==> config.mk <==
export PLATFORM = ihp-sg13g2
export DESIGN_NAME = wb_write_queue
export DESIGN_NICKNAME = d
export VERILOG_FILES = /design/src/rtl/wb_write_queue_pkg.sv /design/src/rtl/wb_write_queue_lookup.sv /design/src/rtl/wb_write_queue.sv
export SDC_FILE = /design/constraint.sdc
export NUM_CORES = 1
export LEC_CHECK = 0
export ABC_AREA = 1
export BUFFER_PORTS_ARGS = -buffer_cell sg13g2_buf_2
export CORE_MARGIN = 18
export CORE_UTILIZATION = 32
export DETAILED_ROUTE_END_ITERATION = 7
export PLACE_DENSITY_LB_ADDON = 0.15
export RECOVER_POWER = 25
export REMOVE_ABC_BUFFERS = 1
export SYNTH_ARGS = -nofsm -noshare
export SYNTH_HDL_FRONTEND = slang
export SYNTH_HIERARCHICAL = 1
export SYNTH_SLANG_ARGS = --single-unit
==> constraint.sdc <==
create_clock -name clk -period 2.34 [get_ports clk]
set_input_delay 0.234 -clock clk [delete_from_list [all_inputs] [get_ports clk]]
set_output_delay 0.234 -clock clk [all_outputs]
set_load 0.01 [all_outputs]
==> src/rtl/wb_write_queue_pkg.sv <==
// ---------------------------------------------------------------------------
// wb_write_queue_pkg
//   Shared definitions for the writeback write queue: datapath widths, the
//   register indices that receive the two halves of a MUL result, the default
//   queue depth and the {dest, data} entry type.
// ---------------------------------------------------------------------------
package wb_write_queue_pkg;

    localparam int WORD_LEN          = 32;
    localparam int REG_FILE_ADDR_LEN = 5;
    localparam int LO_REG_IDX        = 13;
    localparam int HI_REG_IDX        = 12;
    localparam int WBQ_DEPTH         = 4;

    typedef struct packed {
        logic [REG_FILE_ADDR_LEN-1:0] dest;
        logic [WORD_LEN-1:0]          data;
    } wbq_entry_t;

endpackage

==> src/rtl/wb_write_queue_lookup.sv <==
// ---------------------------------------------------------------------------
// wbq_lookup
//   Youngest-match search over the pending entries of the write queue.
//   The entry arrays are presented in age order: index 0 is the oldest
//   (the head), higher indices are younger. Later matches override earlier
//   ones, so the result is the youngest pending value for the address.
//
// Ports:
//   dest  in  DEPTH x ADDR_LEN  entry destinations, age ordered
//   data  in  DEPTH x WORD_LEN  entry data, age ordered
//   vld   in  DEPTH             entry is pending
//   src   in  ADDR_LEN          lookup address (r0 never hits)
//   hit   out 1                 a pending entry matched
//   value out WORD_LEN          youngest matching data, zero when no hit
// ---------------------------------------------------------------------------
module wbq_lookup
    import wb_write_queue_pkg::*;
#(
    parameter int WORD_LEN = wb_write_queue_pkg::WORD_LEN,
    parameter int ADDR_LEN = REG_FILE_ADDR_LEN,
    parameter int DEPTH    = WBQ_DEPTH
) (
    input  logic [DEPTH-1:0][ADDR_LEN-1:0] dest,
    input  logic [DEPTH-1:0][WORD_LEN-1:0] data,
    input  logic [DEPTH-1:0]               vld,
    input  logic [ADDR_LEN-1:0]            src,
    output logic                           hit,
    output logic [WORD_LEN-1:0]            value
);

    always_comb begin
        hit   = 1'b0;
        value = '0;
        if (src != '0) begin
            for (int i = 0; i < DEPTH; i++) begin
                if (vld[i] && (dest[i] == src)) begin
                    hit   = 1'b1;
                    value = data[i];
                end
            end
        end
    end

endmodule

==> src/rtl/wb_write_queue.sv <==
// ---------------------------------------------------------------------------
// wb_write_queue
//   Collects retiring writeback results and serialises them onto the single
//   register file write port. A MUL result is expanded into two entries
//   (LO word first, then HI word). Pending entries are searchable by two
//   bypass lookup ports so decode sees values not yet written.
//
//   Optional build macro WBQ_COALESCE_EN: a non-MUL push whose destination
//   matches a pending non-head entry overwrites that entry's data in place
//   instead of allocating a new slot. Undefined: every write allocates.
//
// Ports:
//   clk, rst             clock, synchronous active-high reset
//   wb_valid/wb_ready    writeback handshake (ready needs two free slots)
//   wb_dest, wb_data     non-MUL destination and result (LO word for MUL)
//   wb_is_mul, wb_hi     MUL pair flag and high word
//   rf_stall             register file cannot take a write this cycle
//   rf_we/rf_dest/rf_data register file write port, driven from the head
//   lk_src1/2            bypass lookup addresses
//   lk_hit1/2, lk_data1/2 bypass result (youngest pending match)
//   occupancy            number of pending entries including the head
// ---------------------------------------------------------------------------
module wb_write_queue
    import wb_write_queue_pkg::*;
#(
    parameter int WORD_LEN = wb_write_queue_pkg::WORD_LEN,
    parameter int ADDR_LEN = REG_FILE_ADDR_LEN,
    parameter int DEPTH    = WBQ_DEPTH,
    parameter int LO_REG   = LO_REG_IDX,
    parameter int HI_REG   = HI_REG_IDX
) (
    input  logic                    clk,
    input  logic                    rst,

    input  logic                    wb_valid,
    output logic                    wb_ready,
    input  logic [ADDR_LEN-1:0]     wb_dest,
    input  logic [WORD_LEN-1:0]     wb_data,
    input  logic                    wb_is_mul,
    input  logic [WORD_LEN-1:0]     wb_hi,

    input  logic                    rf_stall,
    output logic                    rf_we,
    output logic [ADDR_LEN-1:0]     rf_dest,
    output logic [WORD_LEN-1:0]     rf_data,

    input  logic [ADDR_LEN-1:0]     lk_src1,
    input  logic [ADDR_LEN-1:0]     lk_src2,
    output logic                    lk_hit1,
    output logic                    lk_hit2,
    output logic [WORD_LEN-1:0]     lk_data1,
    output logic [WORD_LEN-1:0]     lk_data2,

    output logic [$clog2(DEPTH):0]  occupancy
);

    localparam int PW = $clog2(DEPTH);
    localparam int CW = PW + 1;

    // Entry storage: data only, never reset; validity comes from rptr/count.
    logic [ADDR_LEN-1:0] dest_mem [DEPTH];
    logic [WORD_LEN-1:0] data_mem [DEPTH];

    logic [PW-1:0] rptr;
    logic [PW-1:0] wptr;
    logic [PW-1:0] wptr_p1;
    logic [CW-1:0] count;
    logic [CW-1:0] count_next;
    logic [CW-1:0] free_slots;

    logic          accept;
    logic          acc_mul;
    logic          acc_one;
    logic          acc_coal;
    logic          pop;
    logic [1:0]    push_n;

    logic          co_hit;
    logic [PW-1:0] co_idx;

    // Age-ordered view of the queue, index 0 = head.
    logic [DEPTH-1:0][ADDR_LEN-1:0] ord_dest;
    logic [DEPTH-1:0][WORD_LEN-1:0] ord_data;
    logic [DEPTH-1:0]               ord_vld;

    // Ready depends only on registered count, so a pop in a full cycle
    // does not reopen the queue until the following cycle.
    assign free_slots = CW'(DEPTH) - count;
    assign wb_ready   = !rst && (free_slots >= CW'(2));
    assign accept     = wb_valid && wb_ready;

    assign acc_mul  = accept && wb_is_mul;
    assign acc_coal = accept && !wb_is_mul && (wb_dest != '0) && co_hit;
    assign acc_one  = accept && !wb_is_mul && (wb_dest != '0) && !co_hit;
    assign push_n   = acc_mul ? 2'd2 : (acc_one ? 2'd1 : 2'd0);

    assign rf_we   = !rst && (count != '0) && !rf_stall;
    assign pop     = rf_we;
    assign rf_dest = dest_mem[rptr];
    assign rf_data = data_mem[rptr];

    assign occupancy  = rst ? '0 : count;
    assign count_next = count + CW'(push_n) - CW'(pop);
    assign wptr_p1    = wptr + PW'(1);

    always_comb begin
        for (int i = 0; i < DEPTH; i++) begin
            ord_dest[i] = dest_mem[rptr + PW'(i)];
            ord_data[i] = data_mem[rptr + PW'(i)];
            ord_vld[i]  = !rst && (CW'(i) < count);
        end
    end

`ifdef WBQ_COALESCE_EN
    // Search younger-than-head entries only: the head may be written to the
    // register file this very cycle, so it must not be modified.
    always_comb begin
        co_hit = 1'b0;
        co_idx = '0;
        for (int i = 1; i < DEPTH; i++) begin
            if (ord_vld[i] && (ord_dest[i] == wb_dest)) begin
                co_hit = 1'b1;
                co_idx = rptr + PW'(i);
            end
        end
    end
`else
    assign co_hit = 1'b0;
    assign co_idx = '0;
`endif

    // Control state: pointers and count.
    always_ff @(posedge clk) begin
        if (rst) begin
            rptr  <= '0;
            wptr  <= '0;
            count <= '0;
        end else begin
            rptr  <= rptr + PW'(pop);
            wptr  <= wptr + PW'(push_n);
            count <= count_next;
        end
    end

    // Entry storage writes; accept already excludes reset via wb_ready.
    always_ff @(posedge clk) begin
        if (acc_mul) begin
            dest_mem[wptr]    <= ADDR_LEN'(LO_REG);
            data_mem[wptr]    <= wb_data;
            dest_mem[wptr_p1] <= ADDR_LEN'(HI_REG);
            data_mem[wptr_p1] <= wb_hi;
        end else if (acc_one) begin
            dest_mem[wptr]    <= wb_dest;
            data_mem[wptr]    <= wb_data;
        end else if (acc_coal) begin
            data_mem[co_idx]  <= wb_data;
        end
    end

    wbq_lookup #(
        .WORD_LEN (WORD_LEN),
        .ADDR_LEN (ADDR_LEN),
        .DEPTH    (DEPTH)
    ) u_lookup1 (
        .dest  (ord_dest),
        .data  (ord_data),
        .vld   (ord_vld),
        .src   (lk_src1),
        .hit   (lk_hit1),
        .value (lk_data1)
    );

    wbq_lookup #(
        .WORD_LEN (WORD_LEN),
        .ADDR_LEN (ADDR_LEN),
        .DEPTH    (DEPTH)
    ) u_lookup2 (
        .dest  (ord_dest),
        .data  (ord_data),
        .vld   (ord_vld),
        .src   (lk_src2),
        .hit   (lk_hit2),
        .value (lk_data2)
    );

endmodule

Word level (Yosys, flattened, before mapping)
Memory sizes are Yosys's and may differ from the RTL's. A register that Yosys moved wholly into a read port is not among the register bits.
Cells that the tools add are included.
- bits in registers: 7
- memory bits (writable): 148
- input bits: 84
- output and inout bits: 108
- logic and storage cells: 87
- memories kept: 2
- memories (name ; depth ; width ; read ports ; clocked after Yosys merged registers in ; wr ports ; line ; text):
    data_mem ; 4 ; 32 ; 4 ; 1 ; 2 ; wb_write_queue.sv:62 ; logic [WORD_LEN-1:0] data_mem [DEPTH];
    dest_mem ; 4 ; 5 ; 4 ; 1 ; 2 ; wb_write_queue.sv:61 ; logic [ADDR_LEN-1:0] dest_mem [DEPTH];
- $add $sub $neg: 9
- order comparisons: 5
- eq/ne operators: 8
- mux-type cells: 32
- bitwise gates (word level): 2
- reduce and logical (&&, ||, !) cells: 26
- operator list (cell ; count):
    two-way mux 32 bit ; 11
    equality test 5 bit ; 8
    logical AND 1 bit ; 19
    two-way mux 1 bit ; 16
    nonzero test 5 bit ; 3
    less-than comparator 1 x 3 -> 1 bit (first input constant) ; 2
    less-than comparator 2 x 3 -> 1 bit (first input constant) ; 2
    two-way mux 2 bit ; 3
    two-way mux 5 bit ; 1
    adder 2 x 1 -> 2 bit (second input constant) ; 2
    adder 2 bit (second input constant) ; 2
    adder 3 x 2 -> 3 bit ; 1
    >= comparator 3 x 2 -> 1 bit (second input constant) ; 1
    zero test 1 bit ; 3
    two-way mux 3 bit ; 1
    nonzero test 3 bit ; 1
    subtractor 3 x 1 -> 3 bit ; 1
    subtractor 3 bit (first input constant) ; 1
    adder 2 x 1 -> 2 bit ; 1
    adder 2 bit ; 1
    OR 1 bit ; 2

Logic depth before layout (Yosys ltp)
Gate-level depths: netlist of the first run.
- depth in word-level cells: 10
- mapped depth: 19

Cells and area by module
Netlist of the first run, hierarchy kept.
- modules (own cells, without submodules) (module ; instances ; cells each ; area an instance (um^2) ; seq. area each (um^2)):
    wb_write_queue ; 1 ; 1687 ; 20457.2 ; 7593.3
    wbq_lookup ; 2 ; 366 ; 3086.3 ; 0.0

Worst setup path after synthesis of the first run
Ideal clock, no wire load.
- path type: register -> output
- start: register rptr[0]
- end: output port lk_data1[19]
- arrival: 1.723 ns
- path slack: 0.383 ns
- cell stages (with the launch flop): 19
- path buffers: 6
- path through: dfrbpq_1 buf_1 buf_1 buf_1 inv_1 nand2b_1 o21ai_1 o21ai_1 inv_1 nand2_1 nand2_1 nor2_1 nand3_1 buf_4 inv_2 buf_8 buf_4 a21oi_2 a21oi_1
- RTL lines (item ; line ; text):
    from (decl) ; wb_write_queue.sv:64 ; logic [PW-1:0] rptr;
    from (signal assigned) ; wb_write_queue.sv:139 ; rptr <= rptr + PW'(pop);
    to (decl) ; wb_write_queue.sv:51 ; output logic [WORD_LEN-1:0] lk_data1,

==> results of run 1 <==
-- synth_stat cells, types with 8 or more instances --
master      n
nand3_1    13
xor2_1     18
nand2_2     8
inv_2      14
inv_1     283
buf_4      28
buf_2      32
buf_8      22
dfrbpq_1  155
a21oi_1   355
nand2_1   520
nand2b_1   13
a21oi_2    48
nor2_1    228
o21ai_1   493
nor2b_1    17
buf_1     133
-- kinds of logic (layout without fill, tap and decap cells) --
logic type / after synthesis / count (layout)
buffers and inverters: 521 / 911
and+or+nand+nor: 820 / 820
xor gates and xnor gates: 22 / 22
AOI/OAI and AO/OA: 900 / 900
DFF: 155 / 155
other: 1 / 155
-- flip-flops by register name (all words and copies together), names as in the netlist --
name,cells
wptr,2
data_mem,128
count,3
dest_mem,20
rptr,2
-- critical path, cell delays in order (launching register included) --
cell and delay [ns]:
dfrbpq_2 0.19, buf_8 0.09, buf_16 0.08, buf_16 0.07, o21ai_1 0.20, nand2_1 0.09
o21ai_1 0.11, inv_1 0.08, nand2_2 0.04, nand2_2 0.05, nor2_2 0.05, nand3_1 0.11
buf_8 0.13, buf_8 0.09, buf_8 0.09, o21ai_1 0.12, a21oi_2 0.06, buf_2 0.10
-- worst paths after layout --
check | endpoint | start | cells past startpoint
worst max-delay path | lk_data2[27] | rptr[0] | 17
worst min-delay path | data_mem[3][12] | wb_hi[12] | 3
worst max register to register | data_mem[1][13] | count[2] | 13
worst min register to register | dest_mem[3][1] | dest_mem[3][1] | 2
-- layout by cell type (no fill, tap or decap), drive strengths merged, types with 3 or more instances in the layout --
cell    count
buf       606
nand2     528
o21ai     493
a21oi     403
inv       305
nor2      232
tiehi     155
dfrbpq    155
nor2b      19
xor2       18
nand3      13
nand2b     13
nor3        8
xnor2       4
a22oi       3
and3        3
-- power by group through the flow --
stage	Combinational [mW]	Clock [mW]	Sequential [mW]
final	6.37	4.19	5.62
after global routing	7.19	4.34	5.71
after CTS	6.06	4.23	5.63
after detailed placement	5.84	0	5.65
after global placement	5.76	0	5.64
after floorplan	4.07	0	5.59
-- what timing repair did --
item                       in CTS  in global routing
pin swaps                      36                 82
setup endpoints to repair      66                 67
gates resized for setup       142                200
setup buffers                  25                 32
-- through the flow --
step / instances / setup WS (ns)
6_report: 2963 / 0.05507
5_1_grt: 2963 / -0.1580
4_1_cts: 2931 / -0.02830
3_5_place_dp: 2852 / -0.07627
3_3_place_gp: 2852 / -0.01804
2_1_floorplan: 2352 / -7.039
-- metal layers --
layer / vias up / wire [um] / share of wire (%)
Metal1: 8814 / - / -
Metal2: 7644 / 38480 / 49
Metal3: 436 / 37400 / 47
Metal4: 5 / 3129 / 4.0
Metal5: - / 79 / 0.10
-- cell type report --
| class | count | area (um2) | area share (%) |
|---|---|---|---|
| clock buffer | 49 | 2223 | 6.456 |
| clock inverter | 5 | 27.22 | 0.07905 |
| inverter | 300 | 1711 | 4.969 |
| multi-input combinational | 1742 | 15680 | 45.54 |
| sequential | 155 | 7597 | 22.06 |
| tie | 155 | 1125 | 3.267 |
| timing repair buffer | 557 | 6069 | 17.63 |
==> summary.md, run 1 <==
| Metric | Value |
|---|---|
| Root buf cell | `buf_16` |
| Share of layout cells above drive strength 1 | `~21%` |
| Reg power frac | `34.7%` |
| CP Data Required Time | `~2.1 ns` |
| Avg Cell Area, Syn | `between 10 and 15 um2` |
| CTS Hold Buffers Added | `0` |
| Distinct cells, synth | `31` |
| Max IR drop VDD | `roughly 0.011 V` |
| Largest net degree at the start of global routing | `17` |
| H-Tree Level Count | `5` |
| Setup TNS | `0 ns` |
| Clock network power share | `about a quarter` |
| Global-route wire length before repair | `116.5 mm` |
| Final Hold Fails | `0` |
| DR iter-0 viols | `~800` |
| Max-fanout violation count | `1` |
| Slew HR | `85.55%` |
| Area Growth Syn to Fin | `29.29%` |
| Port Buffer Count | `around 190` |
| Yosys warning count | `5` |
| Largest family of logic cells by synthesized area | `compound AO/OA/AOI/OAI gates` |
| Primary FF master, synth | `dfrbpq_1` |
| Worst-path maximum fanout | `8` |
| Failing checks | `max-fanout violations` |
| Power Density | `around 470 nW/um2` |
| Clk Latency, worst-skew pair | `roughly 0.30 ns` |
| Min Hold Slack | `0.1811 ns` |
| Max clock buf depth | `3` |
| Clock slew at reported path FFs | `around 0.020 ns` |
| Slew Viols, Final | `0` |
| Post-route design area | `around 34000 um2` |
| Synth area leader | `dfrbpq_1` |
| Fin crit share | `between 90% and 100%` |
| CP Class | `flop to output port` |
| Initial antenna violation count | `0` |
| Final #Nets | `between 3000 and 4000` |
| Num ports | `between 150 and 200` |
| Max Clock Skew | `between 0.004 and 0.005 ns` |
| TritonCTS clock tree | `built` |
| Die Area | `105300 um2` |
| Total routed wirelength | `around 79 mm` |
| Crit start category | `flop` |
| Well tap count | `0` |
| RSZ-0062 raised after global routing | `yes` |
| Global-route track usage on Metal3 | `about 17%` |
| Tmin final | `around 2.3 ns` |
| Initial Util | `~32%` |
| Mux cell area share after synthesis | `0%` |
| Remaining Overflow, GRT | `0` |
| Power share of the combinational group | `39.4%` |
| Routed Antenna Nets | `0` |
| Ant. Diodes | `0` |
| DP HPWL | `roughly 65 mm` |
| DR vias/cell | `around 5.7` |
| DP Area | `between 20000 and 30000 um2` |
| Top cell type's share of synthesized area | `28.51%` |
| Final setup viols | `0` |
| Hold Path Class | `input port to flop` |
| CTS sink cnt | `~160` |
| Syn Std Cell Area | `between 20000 and 30000 um2` |
| Gr busiest metal | `Metal2` |
| Post-synthesis xor/xnor area fraction | `under 10%` |
| Switch Pwr | `5.591 mW` |
| Core area | `82740 um2` |
| Cell count after synthesis | `~2400` |
| Tot GR Track Use | `under 10%` |
| DR WL/cell | `26.69 um` |
| Core Util, Final | `about two fifths` |
| TritonCTS Buffers | `49` |
| Post-synthesis compound-gate area fraction | `a little under a third` |
| Seq/Total Area, Yosys | `between 20 and 30%` |
| Top cells by area, synth | `dfrbpq_1 (29%), o21ai_1 (17%), nand2_1 (14%)` |
| Crit path DAT | `about 2.1 ns` |
| Maximum clock rate | `roughly 440 MHz` |
| Remaining DRCs | `0` |
| Register bit total from synthesis | `155` |
| Switching share of power | `approximately a third` |
| GRT Metal2 Usage | `a little over a fifth` |
| Simple-gate portion of the synthesized area | `23.06%` |
| Metal4 usage | `0.2091%` |
| Die width | `~320 um` |
| MaxCap Viol Count | `0` |
| Routability cong. | `0.5263` |
| DRT Pass-1 Iters | `5` |
| Status | `finished, violations left` |
| Worst setup EP type | `output port` |
| Die Ht | `approximately 320 um` |
| Power, Total | `between 15 and 20 mW` |
| Worst-Margin Slew | `roughly 0.36 ns` |
| P_leak | `about 3200 nW` |
| P_int | `between 10 and 15 mW` |
| Vias in the first global route | `around 16000` |
| Vias | `16900` |
| Fill cells | `5489` |
| R2R Setup Slk | `about 0.22 ns` |
| Cell Rows | `76` |
Note: power is estimated with default switching activity, not from simulation.
==> run 2: changes to the inputs <==
--- a/config.mk
+++ b/config.mk
@@ -7,10 +7,8 @@
 export LEC_CHECK = 0
 export ABC_AREA = 1
 export BUFFER_PORTS_ARGS = -buffer_cell sg13g2_buf_2
-export CORE_MARGIN = 18
 export CORE_UTILIZATION = 32
 export DETAILED_ROUTE_END_ITERATION = 7
-export PLACE_DENSITY_LB_ADDON = 0.15
 export RECOVER_POWER = 25
 export REMOVE_ABC_BUFFERS = 1
 export SYNTH_ARGS = -nofsm -noshare
==> run 2 against run 1 <==
Effect of this change:
- the run still ends with max-fanout violations unresolved
- clock skew is 0.0014 ns higher
- power increased by 1.1%
- register-to-register slack better by 0.09 ns
- non-clock buffer count is 1 lower
- worst hold slack worse by 0.077 ns
- critical endpoint is now lk_data1[29]
- largest power group unchanged
==> summary.md, run 2 (synthesized netlist as in run 1, its figures left out) <==
| Metric | Value |
|---|---|
| Port Buffer Count | `191 (unchanged)` |
| Core Util, Final | `43.24% (+1.6 points)` |
| Max IR drop VDD | `0.009533 V (-16%)` |
| H-Tree Level Count | `5 (unchanged)` |
| Switching share of power | `34.52% (about the same)` |
| Routed Antenna Nets | `0 (unchanged)` |
| Final worst setup slack | `0.003194 ns (-0.05187 ns)` |
| Top reg by flops | `data_mem` |
| Tmin final | `2.337 ns (+0.05187 ns)` |
| Clk Latency, worst-skew pair | `0.30 ns (about the same)` |
| Fill cells | `5263 (-4.1%)` |
| HP Start | `rst` |
| Clock slew at reported path FFs | `0.02 ns (about the same)` |
| Reg power frac | `34.3% (-0.4 points)` |
| Num ports | `192 (unchanged)` |
| Vias in the first global route | `16140 (-1.0%)` |
| Slew HR | `82.80% (-2.8 points)` |
| Routability cong. | `0.5240 (-0.44%)` |
| DR vias/cell | `5.781 (+1.4%)` |
| TritonCTS Buffers | `49 (unchanged)` |
| Worst-Margin Slew | `0.4313 ns (+0.06898 ns)` |
| Final Hold Fails | `0 (unchanged)` |
| Max Clock Skew | `0.006021 ns (+0.001411 ns)` |
| Clock network power share | `25.7% (-0.2 points)` |
| DRT Pass-1 Iters | `5 (unchanged)` |
| Hold Path Class | `input port to flop` |
| CP Class | `flop to output port` |
| Worst setup EP type | `output port` |
| Reg2Reg Capture Point | `data_mem[3][25]` |
| Core area | `81650 um2 (-1.3%)` |
| Power share of the combinational group | `40.0% (+0.6 points)` |
| Crit path DAT | `2.10 ns (+0.05 ns)` |
| Final #Nets | `3043 (-0.033%)` |
| Total routed wirelength | `78.67 mm (-0.53%)` |
| Remaining Overflow, GRT | `0 (unchanged)` |
| Failing checks | `max-fanout violations` |
| Max-fanout violation count | `1 (unchanged)` |
| Commonest non-fill, non-tap cell in the layout | `o21ai_1` |
| Hold Path Sink | `count[0]` |
| RSZ-0062 raised after global routing | `yes` |
| Post-route design area | `35300 um2 (+2.5%)` |
| Die Area | `104600 um2 (-0.62%)` |
| Fin crit share | `99.86% (+2.2 points)` |
| Worst-path maximum fanout | `7 (-1)` |
| P_leak | `3125 nW (-2.6%)` |
| Status | `finished, violations left` |
| Crit start category | `flop` |
| Initial Util | `32.62% (+0.43 points)` |
| CP Data Required Time | `2.11 ns (about the same)` |
| Largest registers | `data_mem (128), dest_mem (20), count (3)` |
| Share of layout cells above drive strength 1 | `25.12% (+3.7 points)` |
| Initial antenna violation count | `0 (unchanged)` |
| Worst r2r path cells | `12 (-1)` |
| Ant. Diodes | `0 (unchanged)` |
| Switch Pwr | `5.648 mW (+1.0%)` |
| P_int | `10.71 mW (+1.1%)` |
| Remaining DRCs | `0 (unchanged)` |
| MaxCap Viol Count | `0 (unchanged)` |
| DR iter-0 viols | `1001 (+22%)` |
| Largest net degree at the start of global routing | `17 (unchanged)` |
| Max FFs per register | `128 (unchanged)` |
| Cell Rows | `75 (-1.3%)` |
| Maximum clock rate | `427.9 MHz (-2.2%)` |
| Min Hold Slack | `0.1041 ns (-0.07699 ns)` |
| DP HPWL | `61.80 mm (-4.8%)` |
| R2R Setup Slk | `0.31 ns (+0.09 ns)` |
| Die width | `323.5 um (-0.31%)` |
| Root buf cell | `buf_16` |
| R2R Path Start | `count[2]` |
| Max clock buf depth | `3 (unchanged)` |
| DR WL/cell | `26.56 um (-0.49%)` |
| TritonCTS clock tree | `built` |
| Post-Place Worst Slack | `-0.09320 ns (-0.01694 ns)` |
| CTS sink cnt | `155 (unchanged)` |
| DP Area | `29610 um2 (-0.69%)` |
| Die Ht | `323.5 um (-0.31%)` |
| Hold Crit Depth | `2 (-1)` |
| Tot GR Track Use | `9.370% (-0.16 points)` |
| Area Growth Syn to Fin | `32.57%` |
| Slew Viols, Final | `0 (unchanged)` |
| Power Density | `463.4 nW/um2 (-1.4%)` |
| Most frequent cells in the layout | `o21ai_1 (493), nand2_1 (376), inv_1 (281)` |
| Vias | `17120 (+1.3%)` |
| Global-route wire length before repair | `112.1 mm (-3.7%)` |
| Well tap count | `0 (unchanged)` |
| Final setup viols | `0 (unchanged)` |
==> run 2: cell types whose count changed in the layout (fill, tap and decap cells not counted), moves of 11 or more <==
cell / delta
buf_16: +12
a21oi_1: +11
nand2_2: +79
nand2_1: -79
buf_1: -38
a21oi_2: -11
==> run 2: worst max-delay path by stage <==
| stage | start | to | cells past startpoint |
|---|---|---|---|
| 5_1_grt | rptr[0] | lk_data1[29] | 20 |
| 4_1_cts | rptr[0] | lk_data2[6] | 18 |
| 2_1_floorplan | rptr[0] | lk_data1[0] | 8 |
| 3_5_place_dp | rptr[0] | lk_data2[12] | 14 |
| 6_report | rptr[0] | lk_data1[29] | 17 |
| 3_3_place_gp | rptr[0] | lk_data2[12] | 14 |
==> run 2: metal layers <==
| metal | vias up | wire length, um | global-route usage, % |
|---|---|---|---|
| Metal5 | - | 21 | 0 |
| Metal4 | 7 | 3609 | 0.1260 |
| Metal3 | 534 | 36900 | 16.48 |
| Metal2 | 7773 | 38140 | 21.24 |
| Metal1 | 8810 | - | - |
==> run 2: critical path, cell delays in order, from the launching register on <==
cell and delay [ns]:
dfrbpq_2 0.23, buf_8 0.12, buf_16 0.08, nand2_2 0.05, o21ai_1 0.08, inv_1 0.09, nand2_1 0.05, o21ai_1 0.10
nand2_1 0.07, nand2_1 0.06, nor2_1 0.09, nand3_1 0.16, buf_1 0.11, buf_1 0.10, nor2b_1 0.09, a21oi_1 0.11
a21oi_2 0.12, buf_2 0.12
==> run 2: repair_timing <==
| item | 4_1_cts | 5_1_grt |
|---|---|---|
| pin swaps | 15 | 74 |
| endpoints found under the setup margin | 67 | 68 |
| setup buffers | 42 | 36 |
| resized for setup | 94 | 407 |
| hold buffers | 0 | 0 |
| cloned | 0 | 0 |
==> run 2: final cells by class <==
class	count	area, um2	share of cell area, %
clock inverters	5	27.22	0.07709
clock buffers	49	2223	6.296
multi-input cells	1742	15910	45.05
tie cells	155	1125	3.187
repair buffers	556	6715	19.02
flip-flops and latches	155	7595	21.51
inverters	300	1713	4.852
==> run 2: per-stage QoR <==
| step | cells | total power, mW | TNS [ns] |
|---|---|---|---|
| finish | 2962 | 16.36 | 0 |
| global route | 2962 | 17.35 | -7.282 |
| CTS | 2933 | 15.79 | -0.1570 |
| detailed placement | 2838 | 11.35 | -0.9447 |
| global placement | 2838 | 11.30 | -0.9183 |
| floorplan | 2352 | 9.662 | -556.69 |
==> run 2: power groups by stage <==
stage | registers (mW) | logic, mW | clock network (mW)
after floorplan | 5.59 | 4.07 | 0
final | 5.62 | 6.54 | 4.20
after detailed placement | 5.64 | 5.71 | 0
after CTS | 5.62 | 5.95 | 4.22
after global routing | 5.71 | 7.29 | 4.35
after global placement | 5.62 | 5.68 | 0
==> run 3: changes to the inputs <==
--- a/config.mk
+++ b/config.mk
@@ -6,7 +6,8 @@
 export NUM_CORES = 1
 export LEC_CHECK = 0
 export ABC_AREA = 1
-export BUFFER_PORTS_ARGS = -buffer_cell sg13g2_buf_2
+export BUFFER_PORTS_ARGS = -buffer_cell sg13g2_buf_4
+export CORE_MARGIN = 24
 export CORE_UTILIZATION = 32
 export DETAILED_ROUTE_END_ITERATION = 7
 export RECOVER_POWER = 25
==> run 3 against run 2 <==
Effect of this change:
- the run ends with max-fanout violations, negative setup slack unresolved
- sequential share of layout area fell by 0.33 points
- critical path depth rose by 1
- clock skew fell by 0.0013 ns
- routed wire length rose by 6.1%
- setup slack got worse by 0.11 ns
- maximum frequency fell by 4.5%
- final cell count barely moved
- core utilization rose by 0.69 points
==> summary.md, run 3 (synthesized netlist as in run 1, its figures left out) <==
| Metric | Value |
|---|---|
| Max-fanout violation count | `1 (unchanged)` |
| Crit path max-delay family | `buffers and inverters` |
| Remaining DRCs | `0 (unchanged)` |
| Final setup viols | `53 (+53)` |
| Largest registers | `data_mem (128), dest_mem (20), count (3)` |
| Hold Path Class | `input port to flop` |
| Max IR drop VDD | `0.01536 V (+61%)` |
| Share of layout cells above drive strength 1 | `23.51% (-1.6 points)` |
| Min Hold Slack | `0.1026 ns (-0.001518 ns)` |
| Worst path max stage delay | `0.23 ns (about the same)` |
| RSZ-0062 raised after global routing | `yes` |
| Slew Viols, Final | `0 (unchanged)` |
| Post-route design area | `35870 um2 (+1.6%)` |
| Status | `finished, violations left` |
| Worst-Margin Slew | `0.4069 ns (-0.02441 ns)` |
| Max clock buf depth | `3 (unchanged)` |
| Core area | `81650 um2 (unchanged)` |
| Tot GR Track Use | `9.321% (-0.049 points)` |
| CP Data Required Time | `2.11 ns (about the same)` |
| Initial Util | `32.62% (unchanged)` |
| Initial antenna violation count | `0 (unchanged)` |
| Root buf cell | `buf_16` |
| TritonCTS Buffers | `49 (unchanged)` |
| Crit start category | `flop` |
| Largest net degree at the start of global routing | `17 (unchanged)` |
| Max FFs per register | `128 (unchanged)` |
| Power Density | `468.5 nW/um2 (+1.1%)` |
| Slew HR | `83.77% (+0.97 points)` |
| DP Area | `30630 um2 (+3.4%)` |
| Routability cong. | `0.5517 (+5.3%)` |
| Worst r2r path cells | `12 (unchanged)` |
| Commonest non-fill, non-tap cell in the layout | `o21ai_1` |
| MaxCap Viol Count | `0 (unchanged)` |
| DRT Pass-1 Iters | `5 (unchanged)` |
| H-Tree Level Count | `5 (unchanged)` |
| DP HPWL | `65.93 mm (+6.7%)` |
| Worst setup EP type | `output port` |
| HP Start | `rst` |
| Reg2Reg Capture Point | `data_mem[0][12]` |
| Tmin final | `2.446 ns (+0.1093 ns)` |
| DR WL/cell | `28.20 um (+6.2%)` |
| Die Ht | `336.5 um (+4.0%)` |
| DR iter-0 viols | `1126 (+12%)` |
| Num ports | `192 (unchanged)` |
| P_leak | `3130 nW (+0.14%)` |
| Hold Crit Depth | `2 (unchanged)` |
| Final #Nets | `3041 (-0.066%)` |
| TritonCTS clock tree | `built` |
| Well tap count | `0 (unchanged)` |
| Remaining Overflow, GRT | `0 (unchanged)` |
| Critical-path top delay cell | `dfrbpq_2` |
| Vias in the first global route | `16840 (+4.3%)` |
| Area Growth Syn to Fin | `34.68%` |
| CTS sink cnt | `155 (unchanged)` |
| Max Clock Skew | `0.004725 ns (-0.001296 ns)` |
| Cell Chain, Critical Path | `buf_8, buf_16, nand2_2, o21ai_1, buf_1, o21ai_1, inv_1, nand2_2, nand2_2, nor2_2, nand3_1, inv_4, buf_8, buf_16, buf_1, a21oi_2, a21oi_2, buf_8` |
| Crit path DAT | `2.21 ns (+0.11 ns)` |
| Cell Rows | `75 (unchanged)` |
| Clk Latency, worst-skew pair | `0.29 ns (about the same)` |
| Failing checks | `max-fanout violations, negative setup slack` |
| Top reg by flops | `data_mem` |
| R2R Path Start | `count[2]` |
| Vias | `17630 (+3.0%)` |
| Die width | `336.5 um (+4.0%)` |
| Hold Path Sink | `count[0]` |
| Final worst setup slack | `-0.1061 ns (-0.1093 ns)` |
| Worst-path maximum fanout | `7 (unchanged)` |
| Final Hold Fails | `0 (unchanged)` |
| Ant. Diodes | `0 (unchanged)` |
| Routed Antenna Nets | `0 (unchanged)` |
| CP bufs+invs | `9 (+3)` |
| DR vias/cell | `5.957 (+3.0%)` |
| CP Class | `flop to output port` |
| R2R Setup Slk | `0.21 ns (-0.10 ns)` |
| Maximum clock rate | `408.8 MHz (-4.5%)` |
| Port Buffer Count | `191 (unchanged)` |
| Most frequent cells in the layout | `o21ai_1 (493), nand2_1 (388), inv_1 (286)` |
| Fin crit share | `104.5% (+4.7 points)` |
| Global-route wire length before repair | `121.3 mm (+8.2%)` |
| Die Area | `113200 um2 (+8.2%)` |
| Total routed wirelength | `83.48 mm (+6.1%)` |
| Clock slew at reported path FFs | `0.02 ns (about the same)` |
## run 3: worst max path at each step
stage	cells past startpoint	to	slack (ns)	from
final	18	lk_data2[26]	-0.11	rptr[0]
after global routing	20	lk_data2[15]	-0.25	rptr[0]
after CTS	15	lk_data2[29]	-0.04	rptr[0]
after detailed placement	15	lk_data2[18]	-0.05	rptr[0]
after global placement	14	lk_data2[0]	-0.02	rptr[1]
after floorplan	8	lk_data1[0]	-7.04	rptr[0]
## run 3: metrics by stage
| step | utilization (%) | std cells | setup TNS [ns] | worst slack, ns | power, mW |
|---|---|---|---|---|---|
| finish | 43.93 | 2960 | -2.607 | -0.1061 | 16.80 |
| floorplan | - | 2352 | -556.69 | -7.039 | 9.662 |
| global route | 43.93 | 2960 | -12.74 | -0.2512 | 17.76 |
| global placement | 37.51 | 2841 | -0.03068 | -0.02436 | 11.61 |
| CTS | 41.92 | 2939 | -0.2805 | -0.04113 | 16.33 |
| detailed placement | 37.51 | 2841 | -0.3654 | -0.05330 | 11.78 |
## run 3: timing repair
item	4_1_cts	5_1_grt
hold buffers	0	0
setup endpoints to repair	69	69
resized for setup	190	262
endpoints found under the hold margin	0	0
pin swaps	35	86
setup buffers	44	24
## run 3: report_power, final
part / internal, mW / switching [mW]
logic: 2.75 / 4.23
registers: 5.18 / 0.446
clock network: 3.04 / 1.16
## run 3: routing by layer
| layer | GRT usage (%) | vias up | wire (um) |
|---|---|---|---|
| Metal1 | - | 8812 | - |
| Metal2 | 21.91 | 8018 | 40320 |
| Metal3 | 15.57 | 786 | 37780 |
| Metal4 | 0.4221 | 18 | 5252 |
| Metal5 | 0 | - | 134 |
## run 3: area by class of cell
class,instances,area (um2)
tie cells,155,1125
clock buffers,49,2223
fillers,5137,45780
inverters,300,1707
clock inverters,5,27.22
repair buffers,554,7301
multi-input cells,1742,15890
flip-flops and latches,155,7597
## run 3: worst register-to-register path: stages, from the launching register on
cell and delay (ns):
dfrbpq_1 0.25, inv_8 0.04, nor2_2 0.16, nand2_1 0.10
nand2_1 0.11, nand3_1 0.33, nor2_1 0.24, inv_2 0.12
buf_1 0.26, buf_1 0.21, o21ai_1 0.07, o21ai_1 0.07
o21ai_1 0.04
